===== config.mk =====
export PLATFORM = asap7
export DESIGN_NAME = audio_receive
export DESIGN_NICKNAME = d
export VERILOG_FILES = /design/src/rtl/audio_receive.sv
export SDC_FILE = /design/constraint.sdc
export NUM_CORES = 1
export LEC_CHECK = 0
export BUFFER_PORTS_ARGS = -buffer_cell BUFx4_ASAP7_75t_R
export CAP_MARGIN = 20
export CORE_AREA = 1 1 13.1 14.5
export CORNER = WC
export DETAILED_ROUTE_END_ITERATION = 6
export DIE_AREA = 0 0 14.1 15.5
export GPL_TIMING_DRIVEN = 0
export PLACE_DENSITY = 0.8
export SYNTH_ARGS = -nofsm -noshare
export SYNTH_HDL_FRONTEND = slang
export SYNTH_SLANG_ARGS = --single-unit

===== constraint.sdc =====
# times in ps, capacitances in fF
create_clock -name aud_bclk -period 475 [get_ports aud_bclk]
set_input_delay 47.5 -clock aud_bclk [delete_from_list [all_inputs] [get_ports aud_bclk]]
set_output_delay 47.5 -clock aud_bclk [all_outputs]
set_load 2 [all_outputs]

===== src/rtl/audio_receive.sv =====
// audio_receive: I2S capture for the WM8978 ADC path.
//
// Deserialises aud_adcdat MSB first on rising aud_bclk, assembles a left and
// a right word into a stereo pair and offers it through a valid/ready
// handshake. Words are WL bits (16..32) in 32-bit output registers.
//
// Ports:
//   aud_bclk    in   bit clock, only clock, rising edge
//   sys_rst     in   asynchronous active-low reset
//   aud_lrc     in   channel sync: 0 = left, 1 = right
//   aud_adcdat  in   serial ADC data
//   adc_data_l  out  left sample [WL-1:0], upper bits filled (see below)
//   adc_data_r  out  right sample, same packing
//   adc_valid   out  stereo pair available
//   adc_ready   in   pair accepted when adc_valid && adc_ready
//   rx_done     out  one-cycle pulse per completed channel word
//   frame_err   out  one-cycle pulse when a word is cut short by aud_lrc
//   overrun     out  sticky: a completed pair was dropped (cleared by reset)
//
// Build option AUD_RX_SIGN_EXT_EN: when defined, bits [31:WL] of the output
// samples replicate bit WL-1; otherwise they are zero.

module audio_receive #(
  parameter logic [5:0] WL = 6'd32
) (
  input  logic        aud_bclk,
  input  logic        sys_rst,
  input  logic        aud_lrc,
  input  logic        aud_adcdat,
  output logic [31:0] adc_data_l,
  output logic [31:0] adc_data_r,
  output logic        adc_valid,
  input  logic        adc_ready,
  output logic        rx_done,
  output logic        frame_err,
  output logic        overrun
);

  typedef enum logic {
    CH_LEFT  = 1'b0,
    CH_RIGHT = 1'b1
  } chan_e;

  localparam int unsigned WL_I     = 32'(WL);
  localparam logic [5:0]  CNT_IDLE = 6'd63;

  logic        lrc_d0_q, lrc_d0_d;
  logic [5:0]  rx_cnt_q, rx_cnt_d;
  chan_e       ch_q, ch_d;
  logic [30:0] shift_q, shift_d;
  logic [31:0] left_hold_q, left_hold_d;
  logic        left_held_q, left_held_d;
  logic [31:0] adc_data_l_q, adc_data_l_d;
  logic [31:0] adc_data_r_q, adc_data_r_d;
  logic        adc_valid_q, adc_valid_d;
  logic        rx_done_q, rx_done_d;
  logic        frame_err_q, frame_err_d;
  logic        overrun_q, overrun_d;

  logic        lrc_edge;
  logic [31:0] word;

  // Keep [WL-1:0] of the shifted word and fill the upper bits.
  function automatic logic [31:0] pack_word(input logic [31:0] w);
    logic [31:0] r;
    logic        fill;
`ifdef AUD_RX_SIGN_EXT_EN
    fill = w[WL_I-1];
`else
    fill = 1'b0;
`endif
    r = '0;
    for (int unsigned i = 0; i < 32; i++) begin
      r[i] = (i < WL_I) ? w[i] : fill;
    end
    return r;
  endfunction

  assign lrc_edge = aud_lrc ^ lrc_d0_q;
  assign word     = {shift_q, aud_adcdat};

  always_comb begin
    lrc_d0_d     = aud_lrc;
    rx_cnt_d     = rx_cnt_q;
    ch_d         = ch_q;
    shift_d      = shift_q;
    left_hold_d  = left_hold_q;
    left_held_d  = left_held_q;
    adc_data_l_d = adc_data_l_q;
    adc_data_r_d = adc_data_r_q;
    adc_valid_d  = adc_valid_q;
    rx_done_d    = 1'b0;
    frame_err_d  = 1'b0;
    overrun_d    = overrun_q;

    // Consumer handshake; a pair completing in this same cycle overrides below.
    if (adc_valid_q && adc_ready) begin
      adc_valid_d = 1'b0;
    end

    if (lrc_edge) begin
      // The bit on the sync edge belongs to the I2S one-bit delay slot.
      rx_cnt_d = '0;
      ch_d     = aud_lrc ? CH_RIGHT : CH_LEFT;
      if ((rx_cnt_q != 6'd0) && (rx_cnt_q < WL)) begin
        frame_err_d = 1'b1;
        if (ch_q == CH_LEFT) begin
          left_held_d = 1'b0;
        end
      end
    end else if (rx_cnt_q < WL) begin
      shift_d  = word[30:0];
      rx_cnt_d = rx_cnt_q + 6'd1;
      if (rx_cnt_q == (WL - 6'd1)) begin
        rx_done_d = 1'b1;
        if (ch_q == CH_LEFT) begin
          left_hold_d = pack_word(word);
          left_held_d = 1'b1;
        end else if (left_held_q) begin
          left_held_d = 1'b0;
          if (!adc_valid_q || adc_ready) begin
            adc_data_l_d = left_hold_q;
            adc_data_r_d = pack_word(word);
            adc_valid_d  = 1'b1;
          end else begin
            overrun_d = 1'b1;
          end
        end
      end
    end else if (rx_cnt_q != CNT_IDLE) begin
      rx_cnt_d = rx_cnt_q + 6'd1;
    end
  end

  always_ff @(posedge aud_bclk or negedge sys_rst) begin
    if (!sys_rst) begin
      lrc_d0_q     <= 1'b0;
      rx_cnt_q     <= CNT_IDLE;
      ch_q         <= CH_LEFT;
      shift_q      <= '0;
      left_hold_q  <= '0;
      left_held_q  <= 1'b0;
      adc_data_l_q <= '0;
      adc_data_r_q <= '0;
      adc_valid_q  <= 1'b0;
      rx_done_q    <= 1'b0;
      frame_err_q  <= 1'b0;
      overrun_q    <= 1'b0;
    end else begin
      lrc_d0_q     <= lrc_d0_d;
      rx_cnt_q     <= rx_cnt_d;
      ch_q         <= ch_d;
      shift_q      <= shift_d;
      left_hold_q  <= left_hold_d;
      left_held_q  <= left_held_d;
      adc_data_l_q <= adc_data_l_d;
      adc_data_r_q <= adc_data_r_d;
      adc_valid_q  <= adc_valid_d;
      rx_done_q    <= rx_done_d;
      frame_err_q  <= frame_err_d;
      overrun_q    <= overrun_d;
    end
  end

  assign adc_data_l = adc_data_l_q;
  assign adc_data_r = adc_data_r_q;
  assign adc_valid  = adc_valid_q;
  assign rx_done    = rx_done_q;
  assign frame_err  = frame_err_q;
  assign overrun    = overrun_q;

endmodule


==> results.py, run 1 <==
metrics = {
    "route": {
        "antenna_left": 0,
        "drt-initial-drc-count": 96,
        "vias": 5611,
        "post-route-drc-count": 0,
        "dr.pass1.iters": 3,
        "wl_per_cell_um": 1.83,
        "drt-vias-per-instance": 6.28,
        "routed_wl_um": 1640,
    },
    "grt": {
        "grt-ovfl-total": 0,
        "grt_max_degree": 55,
        "grt_pass1_wl_um": 2700,
        "first_global_vias": 5398,
        "grt.total_usage_pct": 9.64,
    },
    "timing": {
        "post-route-period-util_pct": 97.9,
        "worstMarginPinSlew_ps": 107,
        "fmax_mhz": 2150,
        "fin_hold_ws_ps": 17.2,
        "fin_crit_ps": 465,
        "finClkSkew_ps": 8.84,
        "relSlewSlack_pct": 66.4,
        "hold_viol": 0,
        "finalSetupViolCount": 0,
        "slew_viol_final": 0,
        "grt_setup_unrepaired": "no",
    },
    "logic_synthesis": {
        "yosysWarnings": 1,
        "ys_types": 25,
        "async_flop_share_pct": 100,
        "ys_seq_area_share_pct": 57.3,
        "netlist_instances": 535,
        "avgSynthCellArea_um2": 0.173,
        "ys.flop_type": "DFFASRHQNx1",
        "ys_seq_elements": 140,
        "syn_area_um2": 92.7,
    },
    "pwr": {
        "power.density_nw_per_um2": 5480,
        "p_leak_nw": 1460,
        "intPower_uw": 475,
        "peakVddDrop_uv": 2600,
        "swShare_pct": 25.5,
        "p_comb_share_pct": 8.9,
        "power.share.clock_pct": 44.0,
        "power_frac_seq_pct": 47.1,
        "power_uw": 640,
        "p_switching_uw": 163,
    },
    "cells_and_area": {
        "multi_input_area_um2": 32.8,
        "fin_area_um2": 117,
        "fin_cells": 893,
        "syn_to_final_growth_pct": 25.9,
        "layout_common_cells": "DFFASRHQNx1 (140), TIEHIx1 (140), AOI21x1 (124)",
        "utilization_pct": 73.3,
        "fin_nets": 788,
        "drive_gt1_share_pct": 33.1,
        "seqCellArea_um2": 53.1,
        "fillers": 747,
        "antenna_cells": 0,
    },
    "setup_path": {
        "crit_chain": "OR5x1, OR4x2, BUFx2, AND2x2, AOI21x1",
        "critPathLaunchType": "register",
        "critical_path_class": "register to register",
        "crit_end": "left_hold_q[23]$_DFFE_PN0P_",
        "crit_path_max_incr_delay_ps": 101,
        "r2r_cells": 5,
        "r2r-start": "rx_cnt_q[2]$_DFFE_PN1P_",
        "slowest_stage": "OR5x1",
        "cp.required_ps": 562,
        "r2r-end": "left_hold_q[23]$_DFFE_PN0P_",
        "reg2reg_slack_ps": 10,
        "arrival_ps": 552,
        "critPathCaptureType": "register",
        "worstSetupStartpoint": "rx_cnt_q[2]$_DFFE_PN1P_",
        "cp_max_fo": 10,
    },
    "die": {
        "pin_count": 73,
        "dieHeight_um": 15.5,
        "rows": 49,
        "core_um2": 159,
        "initial_core_util_pct": 58.2,
        "die_area_um2": 219,
        "die_x_um": 14.1,
    },
    "clock_tree": {
        "cts_tree": "built",
        "htreeDepth": 4,
        "clk_latency_ps": 124,
        "cts_buffers": 17,
        "cts.sinks": 140,
        "root_buffer": "BUFx4",
        "clk_pin_slew_worst_paths_ps": 22,
        "cts_max_path_buffers": 2,
    },
    "place": {
        "gp_congestion": 0.528,
        "hpwl_um": 1160,
        "io_buffers": 72,
        "place_inst": 846,
        "place_area_um2": 110,
    },
    "outcome": {
        "outcome": "finished clean",
    },
    "hold_path": {
        "hp-class": "input pin to asynchronous set/reset pin",
    },
    "run": {
        "cap_violations": 0,
    },
}
## through the flow
step / setup slack [ps] / TNS [ps]
after floorplan: 24.6 / 0
after global placement: -8.32 / -123
after detailed placement: -15.1 / -324
after CTS: 16.2 / 0
after global routing: 5.10 / 0
final: 9.75 / 0
## area by class of cell
| cell class | instances | area share (%) |
|---|---|---|
| Buffer | 31 | 3.19 |
| Clock buffer | 29 | 4.63 |
| Clock inverter | 2 | 0.137 |
| Inverter | 71 | 2.66 |
| Multi-Input combinational cell | 292 | 28.1 |
| Sequential cell | 140 | 45.5 |
| Tap cell | 98 | 2.45 |
| Tie cell | 140 | 5.25 |
| Timing Repair Buffer | 90 | 8.14 |
## cell usage after synthesis, types with 2 or more instances
| cell | instances | area (µm²) |
|---|---|---|
| DFFASRHQNx1 | 140 | 53.1 |
| AOI21x1 | 124 | 14.5 |
| INVx1 | 71 | 3.11 |
| AND2x4 | 50 | 7.29 |
| AND2x2 | 47 | 4.11 |
| AND3x1 | 34 | 2.97 |
| BUFx2 | 19 | 1.39 |
| BUFx6f | 7 | 1.02 |
| BUFx12f | 5 | 1.31 |
| NAND2x1 | 5 | 0.437 |
| NOR2x1 | 5 | 0.437 |
| OA21x2 | 5 | 0.510 |
| OAI21x1 | 4 | 0.467 |
| OR4x1 | 3 | 0.306 |
| AO21x1 | 2 | 0.175 |
| OR2x2 | 2 | 0.175 |
| OR3x1 | 2 | 0.175 |
| OR5x1 | 2 | 0.233 |
| XOR2x2 | 2 | 0.321 |
## worst max-delay path, delay by kind of cell (launching register included)
family	cells	cell delay, ps
flops	1	98
compound gates	1	19
simple gates	3	245
buf+inv	1	63
## cell families after synthesis
family / Yosys count / share of synthesized area, %
AO/OA/AOI/OAI: 136 / 17.0
XOR/XNOR: 3 / 0.519
adder cells (fa/ha/maj): 1 / 0.142
buffers and inverters: 102 / 7.36
flip-flops: 140 / 57.3
other: 1 / 0.0472
AND/OR/NAND/NOR: 152 / 17.7
## flip-flops by register name (all words and copies together) (netlist names)
signal,cells
shift_q,31
lrc_d0_q,1
left_held_q,1
rx_done,1
adc_data_r,32
rx_cnt_q,6
left_hold_q,32
adc_data_l,32
adc_valid,1
ch_q,1
overrun,1
frame_err,1
## power groups by stage
stage | Combinational (mW) | Clock [mW] | Sequential [mW]
after floorplan | 0.0408 | 0 | 0.302
after global placement | 0.0497 | 0 | 0.308
after detailed placement | 0.0533 | 0 | 0.308
after CTS | 0.0569 | 0.283 | 0.301
after global routing | 0.0606 | 0.293 | 0.303
final | 0.0572 | 0.281 | 0.301
## worst min-delay path by stage
stage,from,endpoint,cells past startpoint
6_report,sys_rst,adc_data_l[16]$_DFFE_PN0P_,5
5_1_grt,adc_ready,adc_valid$_DFF_PN0_,5
4_1_cts,sys_rst,adc_data_l[15]$_DFFE_PN0P_,5
3_5_place_dp,sys_rst,adc_data_l[16]$_DFFE_PN0P_,1
3_3_place_gp,aud_lrc,lrc_d0_q$_DFF_PN0_,1
2_1_floorplan,sys_rst,rx_cnt_q[0]$_DFFE_PN1P_,0
## layer usage
| layer | share of wire [%] | up-vias | GRT usage [%] | wire length [µm] |
|---|---|---|---|---|
| M5 | 2.4 | 0 | 2.37 | 40 |
| M4 | 9.0 | 62 | 3.18 | 147 |
| M6 | 0 | 0 | 0 | 0 |
| M1 | - | 2057 | - | - |
| M3 | 54 | 330 | 20.0 | 885 |
| M2 | 35 | 3162 | 21.8 | 565 |
| M7 | 0 | - | 0 | 0 |
## repair_timing
action	4_1_cts	5_1_grt
setup buffers	5	0
setup endpoints to repair	78	0
endpoints found under the hold margin	48	0
hold buffers	11	0
Note: power is estimated with default switching activity, not from simulation.
==> run 2: changes to the inputs <==
--- a/config.mk
+++ b/config.mk
@@ -12,7 +12,7 @@
 export DETAILED_ROUTE_END_ITERATION = 6
 export DIE_AREA = 0 0 14.1 15.5
 export GPL_TIMING_DRIVEN = 0
-export PLACE_DENSITY = 0.8
+export PLACE_DENSITY = 0.84
 export SYNTH_ARGS = -nofsm -noshare
 export SYNTH_HDL_FRONTEND = slang
 export SYNTH_SLANG_ARGS = --single-unit
==> run 2 against run 1 <==
Effect of this change:
- clock skew is 0.77 ps lower
- critical path type unchanged
- sequential share of layout area grew 0.068 points
- fmax rose by 0.36%
- critical path depth up 1
==> results.py, run 2 (synthesized netlist as in run 1, its figures left out) <==
metrics = {
    "grt": {
        "grt-ovfl-total": 0,
        "grt_max_degree": 59,
        "grt_pass1_wl_um": 2720,
        "grt.total_usage_pct": 9.69,
        "first_global_vias": 5498,
    },
    "die": {
        "core_um2": 159,
        "pin_count": 73,
        "initial_core_util_pct": 58.2,
        "dieHeight_um": 15.5,
        "die_x_um": 14.1,
        "rows": 49,
        "die_area_um2": 219,
    },
    "place": {
        "gp_congestion": 0.553,
        "hpwl_um": 1190,
        "io_buffers": 72,
    },
    "setup_path": {
        "cp_max_fo": 10,
        "worst-path-buf-inv": 2,
        "r2r-start": "rx_cnt_q[1]$_DFFE_PN1P_",
        "cp_top_family": "simple AND/OR/NAND/NOR gates",
        "timing.critical_path.mode_cell": "OR5x1",
        "cp.required_ps": 560,
        "arrival_ps": 549,
        "critPathLaunchType": "register",
        "worstSetupStartpoint": "rx_cnt_q[1]$_DFFE_PN1P_",
        "slowest_stage": "DFFASRHQNx1",
        "crit_chain": "OR5x1, OR5x1, BUFx6f, BUFx12f, AND2x4, AOI21x1",
        "critical_path_class": "register to register",
        "r2r-end": "adc_data_r[18]$_DFFE_PN0P_",
        "crit_path_max_incr_delay_ps": 104,
        "reg2reg_slack_ps": 11,
        "r2r_cells": 6,
        "critPathCaptureType": "register",
    },
    "pwr": {
        "power_uw": 632,
        "peakVddDrop_uv": 2350,
        "p_leak_nw": 1460,
        "power.density_nw_per_um2": 5430,
    },
    "cells_and_area": {
        "drive_gt1_share_pct": 33.2,
        "layout_common_cells": "DFFASRHQNx1 (140), TIEHIx1 (140), AOI21x1 (124)",
        "utilization_pct": 73.1,
        "fin_nets": 789,
        "antenna_cells": 0,
        "syn_to_final_growth_pct": 25.7,
    },
    "timing": {
        "worstMarginPinSlew_ps": 187,
        "relSlewSlack_pct": 41.7,
        "finalSetupViolCount": 0,
        "fin_hold_ws_ps": 15.7,
        "finClkSkew_ps": 8.07,
        "grt_setup_unrepaired": "no",
        "hold_viol": 0,
        "slew_viol_final": 0,
        "fin_crit_ps": 464,
        "fmax_mhz": 2160,
        "post-route-period-util_pct": 97.6,
    },
    "clock_tree": {
        "cts_max_path_buffers": 2,
        "root_buffer": "BUFx4",
        "htreeDepth": 4,
        "cts_tree": "built",
        "cts_buffers": 17,
        "clk_latency_ps": 124,
        "cts.sinks": 140,
        "clk_pin_slew_worst_paths_ps": 22,
    },
    "route": {
        "dr.pass1.iters": 3,
        "post-route-drc-count": 0,
        "drt-vias-per-instance": 6.28,
        "antenna_left": 0,
        "routed_wl_um": 1650,
        "vias": 5625,
        "wl_per_cell_um": 1.85,
        "drt-initial-drc-count": 132,
    },
    "hold_path": {
        "hp-class": "input pin to asynchronous set/reset pin",
    },
    "outcome": {
        "outcome": "finished clean",
    },
    "run": {
        "cap_violations": 0,
    },
}
[run 2: where the power goes]
| part | internal (mW) | switching, mW | leakage, nW | total, mW |
|---|---|---|---|---|
| logic | 0.0246 | 0.0322 | 933 | 0.0577 |
| registers | 0.268 | 0.0331 | 415 | 0.302 |
| clock network | 0.174 | 0.0989 | 107 | 0.273 |
[run 2: worst reg2reg max path, delay by kind of cell (launching register included)]
| kind | cells | stage delay (ps) |
|---|---|---|
| flip-flops | 1 | 104 |
| AO/OA/AOI/OAI | 1 | 18 |
| AND/OR/NAND/NOR | 3 | 217 |
| buffers and inverters | 2 | 87 |
[run 2: worst max-delay path by stage]
stage,slack [ps],end,cells past startpoint
after global routing,2,adc_data_r[19]$_DFFE_PN0P_,6
after floorplan,25,adc_data_r[4]$_DFFE_PN0P_,6
final,11,adc_data_r[18]$_DFFE_PN0P_,6
after detailed placement,-6,left_hold_q[27]$_DFFE_PN0P_,5
after global placement,1,left_hold_q[27]$_DFFE_PN0P_,5
after CTS,0.9,adc_data_r[18]$_DFFE_PN0P_,6
[run 2: timing repair]
item                                   CTS  global route
setup buffers                            3             3
setup endpoints to repair               78            78
endpoints found under the hold margin  147             0
gates cloned                             0             0
resized for setup                        1             0
hold buffers                            11             0
[run 2: metrics by stage]
step	setup slack (ps)	std cells	cell area, µm²	setup TNS [ps]
finish	11.4	895	117	0
global route	2.44	895	117	0
CTS	0.861	892	116	0
detailed placement	-6.08	846	110	-70.0
global placement	1.15	844	109	0
floorplan	24.6	674	98.8	0
[run 2: cell type report]
type | count | area [µm²]
Multi-Input combinational cell | 292 | 32.8
Tap cell | 98 | 2.86
Inverter | 71 | 3.11
Sequential cell | 140 | 53.1
Clock buffer | 29 | 5.18
Timing Repair Buffer | 91 | 9.51
Tie cell | 140 | 6.12
Clock inverter | 3 | 0.219
Fill cell | 687 | 42.8
Buffer | 31 | 3.72
[run 2: layer usage]
| layer | GRT usage, % | wire length (µm) | up-vias |
|---|---|---|---|
| M6 | 0 | 0 | 0 |
| M1 | - | - | 2060 |
| M3 | 20.9 | 921 | 366 |
| M2 | 20.4 | 531 | 3145 |
| M7 | 0 | 0 | - |
| M4 | 2.98 | 157 | 54 |
| M5 | 3.06 | 44 | 0 |
==> run 3: changes to the inputs <==
--- a/config.mk
+++ b/config.mk
@@ -13,6 +13,7 @@
 export DIE_AREA = 0 0 14.1 15.5
 export GPL_TIMING_DRIVEN = 0
 export PLACE_DENSITY = 0.84
+export RECOVER_POWER = 50
 export SYNTH_ARGS = -nofsm -noshare
 export SYNTH_HDL_FRONTEND = slang
 export SYNTH_SLANG_ARGS = --single-unit
==> run 3 against run 2 <==
Effect of this change:
- the run now ends with slew limit unresolved
- combinational power is 3% lower
- clock skew is 0.26 ps higher
- sequential share of layout area is 0.32 points higher
- critical endpoint unchanged
- sequential power hardly changed
==> results.py, run 3 (synthesized netlist as in run 1, its figures left out) <==
metrics = {
    "die": {
        "die_area_um2": 219,
        "rows": 49,
        "dieHeight_um": 15.5,
        "die_x_um": 14.1,
        "core_um2": 159,
        "pin_count": 73,
        "initial_core_util_pct": 58.2,
    },
    "place": {
        "hpwl_um": 1190,
        "place_area_um2": 110,
        "gp_congestion": 0.553,
        "pre_cts_slack_ps": -6.08,
        "io_buffers": 72,
    },
    "setup_path": {
        "slowest_stage": "DFFASRHQNx1",
        "worst-path-buf-inv": 2,
        "crit_chain": "OR5x1, OR5x1, BUFx6f, BUFx12f, AND2x4, AOI21x1",
        "critical_path_class": "register to register",
        "critPathLaunchType": "register",
        "reg2reg_slack_ps": 10,
        "timing.critical_path.mode_cell": "OR5x1",
        "crit_path_max_incr_delay_ps": 103,
        "cp_max_fo": 10,
        "cp.required_ps": 560,
        "cp_top_family": "simple AND/OR/NAND/NOR gates",
        "arrival_ps": 550,
        "critPathCaptureType": "register",
    },
    "clock_tree": {
        "clk_latency_ps": 124,
        "root_buffer": "BUFx4",
        "cts.sinks": 140,
        "htreeDepth": 4,
        "clk_pin_slew_worst_paths_ps": 23,
        "cts_max_path_buffers": 2,
        "cts_buffers": 17,
        "cts_tree": "built",
    },
    "hold_path": {
        "hp-class": "input pin to register",
    },
    "route": {
        "drt-vias-per-instance": 6.28,
        "wl_per_cell_um": 1.84,
        "post-route-drc-count": 0,
        "routed_wl_um": 1650,
        "antenna_left": 0,
        "dr.pass1.iters": 3,
        "drt-initial-drc-count": 118,
        "vias": 5620,
    },
    "timing": {
        "finClkSkew_ps": 8.33,
        "fmax_mhz": 2150,
        "worstMarginPinSlew_ps": 409,
        "slew_viol_final": 115,
        "finalSetupViolCount": 0,
        "grt_setup_unrepaired": "no",
        "post-route-period-util_pct": 97.8,
        "fin_crit_ps": 465,
        "relSlewSlack_pct": -27.9,
        "tns_ps": 0,
        "fin_hold_ws_ps": 19.0,
        "layout_setup_ws_ps": 10.4,
        "hold_viol": 0,
    },
    "grt": {
        "grt-ovfl-total": 0,
        "grt_pass1_wl_um": 2720,
        "first_global_vias": 5498,
        "grt_max_degree": 59,
        "grt.total_usage_pct": 9.69,
    },
    "cells_and_area": {
        "syn_to_final_growth_pct": 24.9,
        "drive_gt1_share_pct": 33.2,
        "layout_common_cells": "DFFASRHQNx1 (140), TIEHIx1 (140), AOI21x1 (124)",
        "fin_area_um2": 116,
        "antenna_cells": 0,
        "fin_nets": 789,
    },
    "pwr": {
        "power_uw": 631,
        "p_leak_nw": 1440,
        "power.density_nw_per_um2": 5450,
        "peakVddDrop_uv": 2330,
    },
    "outcome": {
        "violations": "slew limit",
        "outcome": "finished with violations",
    },
    "run": {
        "cap_violations": 0,
    },
}
run 3: changes by cell type in the layout (fill, tap and decap cells not counted):
| cell | delta |
|---|---|
| BUFx24 | -2 |
| BUFx2 | +3 |
| BUFx6f | -1 |
run 3: layout make-up:
| cell class | count | area [µm²] |
|---|---|---|
| Timing Repair Buffer | 91 | 8.70 |
| Clock buffer | 29 | 5.18 |
| Multi-Input combinational cell | 292 | 32.8 |
| Tap cell | 98 | 2.86 |
| Fill cell | 692 | 43.6 |
| Inverter | 71 | 3.11 |
| Buffer | 31 | 3.72 |
| Tie cell | 140 | 6.12 |
| Clock inverter | 3 | 0.219 |
| Sequential cell | 140 | 53.1 |
run 3: path summary, 6_finish.rpt:
path	startpoint	endpoint	depth (start not counted)
worst max-delay path	rx_cnt_q[1]$_DFFE_PN1P_	adc_data_r[18]$_DFFE_PN0P_	6
worst min-delay path	adc_ready	overrun$_DFFE_PN0P_	5
worst max register to register	rx_cnt_q[1]$_DFFE_PN1P_	adc_data_r[18]$_DFFE_PN0P_	6
worst min register to register	left_hold_q[13]$_DFFE_PN0P_	adc_data_l[13]$_DFFE_PN0P_	1
max in group asynchronous	sys_rst	rx_cnt_q[5]$_DFFE_PN1P_	5
min in group asynchronous	sys_rst	adc_data_r[28]$_DFFE_PN0P_	5
run 3: metrics by stage:
step	utilization [%]	cells
2_1_floorplan	-	674
3_3_place_gp	68.4	844
3_5_place_dp	69.0	846
4_1_cts	73.0	892
5_1_grt	72.6	895
6_report	72.6	895
run 3: where the power goes:
part	switching [mW]	internal, mW	leakage (nW)	total, mW
Sequential	0.0331	0.269	415	0.303
Clock	0.0991	0.174	107	0.273
Combinational	0.0319	0.0229	913	0.0558
Total	0.164	0.466	1440	0.631
run 3: metal layers:
layer  track usage, %  up-vias  wire length [µm]
M7                  0        -                 0
M6                  0        0                 0
M5               3.06        0                44
M4               2.98       54               158
M3               20.9      364               921
M2               20.4     3142               527
M1                  -     2060                 -
run 3: worst min-delay path, cell delays in order:
cell	delay, ps
BUFx2	19
BUFx4	32
BUFx2	24
OR2x2	29
OAI21x1	14
run 3: repair_timing:
item | 4_1_cts | 5_1_grt
hold buffers | 11 | 0
setup buffers | 3 | 3
hold endpoints to repair | 147 | 0
endpoints found under the setup margin | 78 | 78
resized for setup | 1 | 0
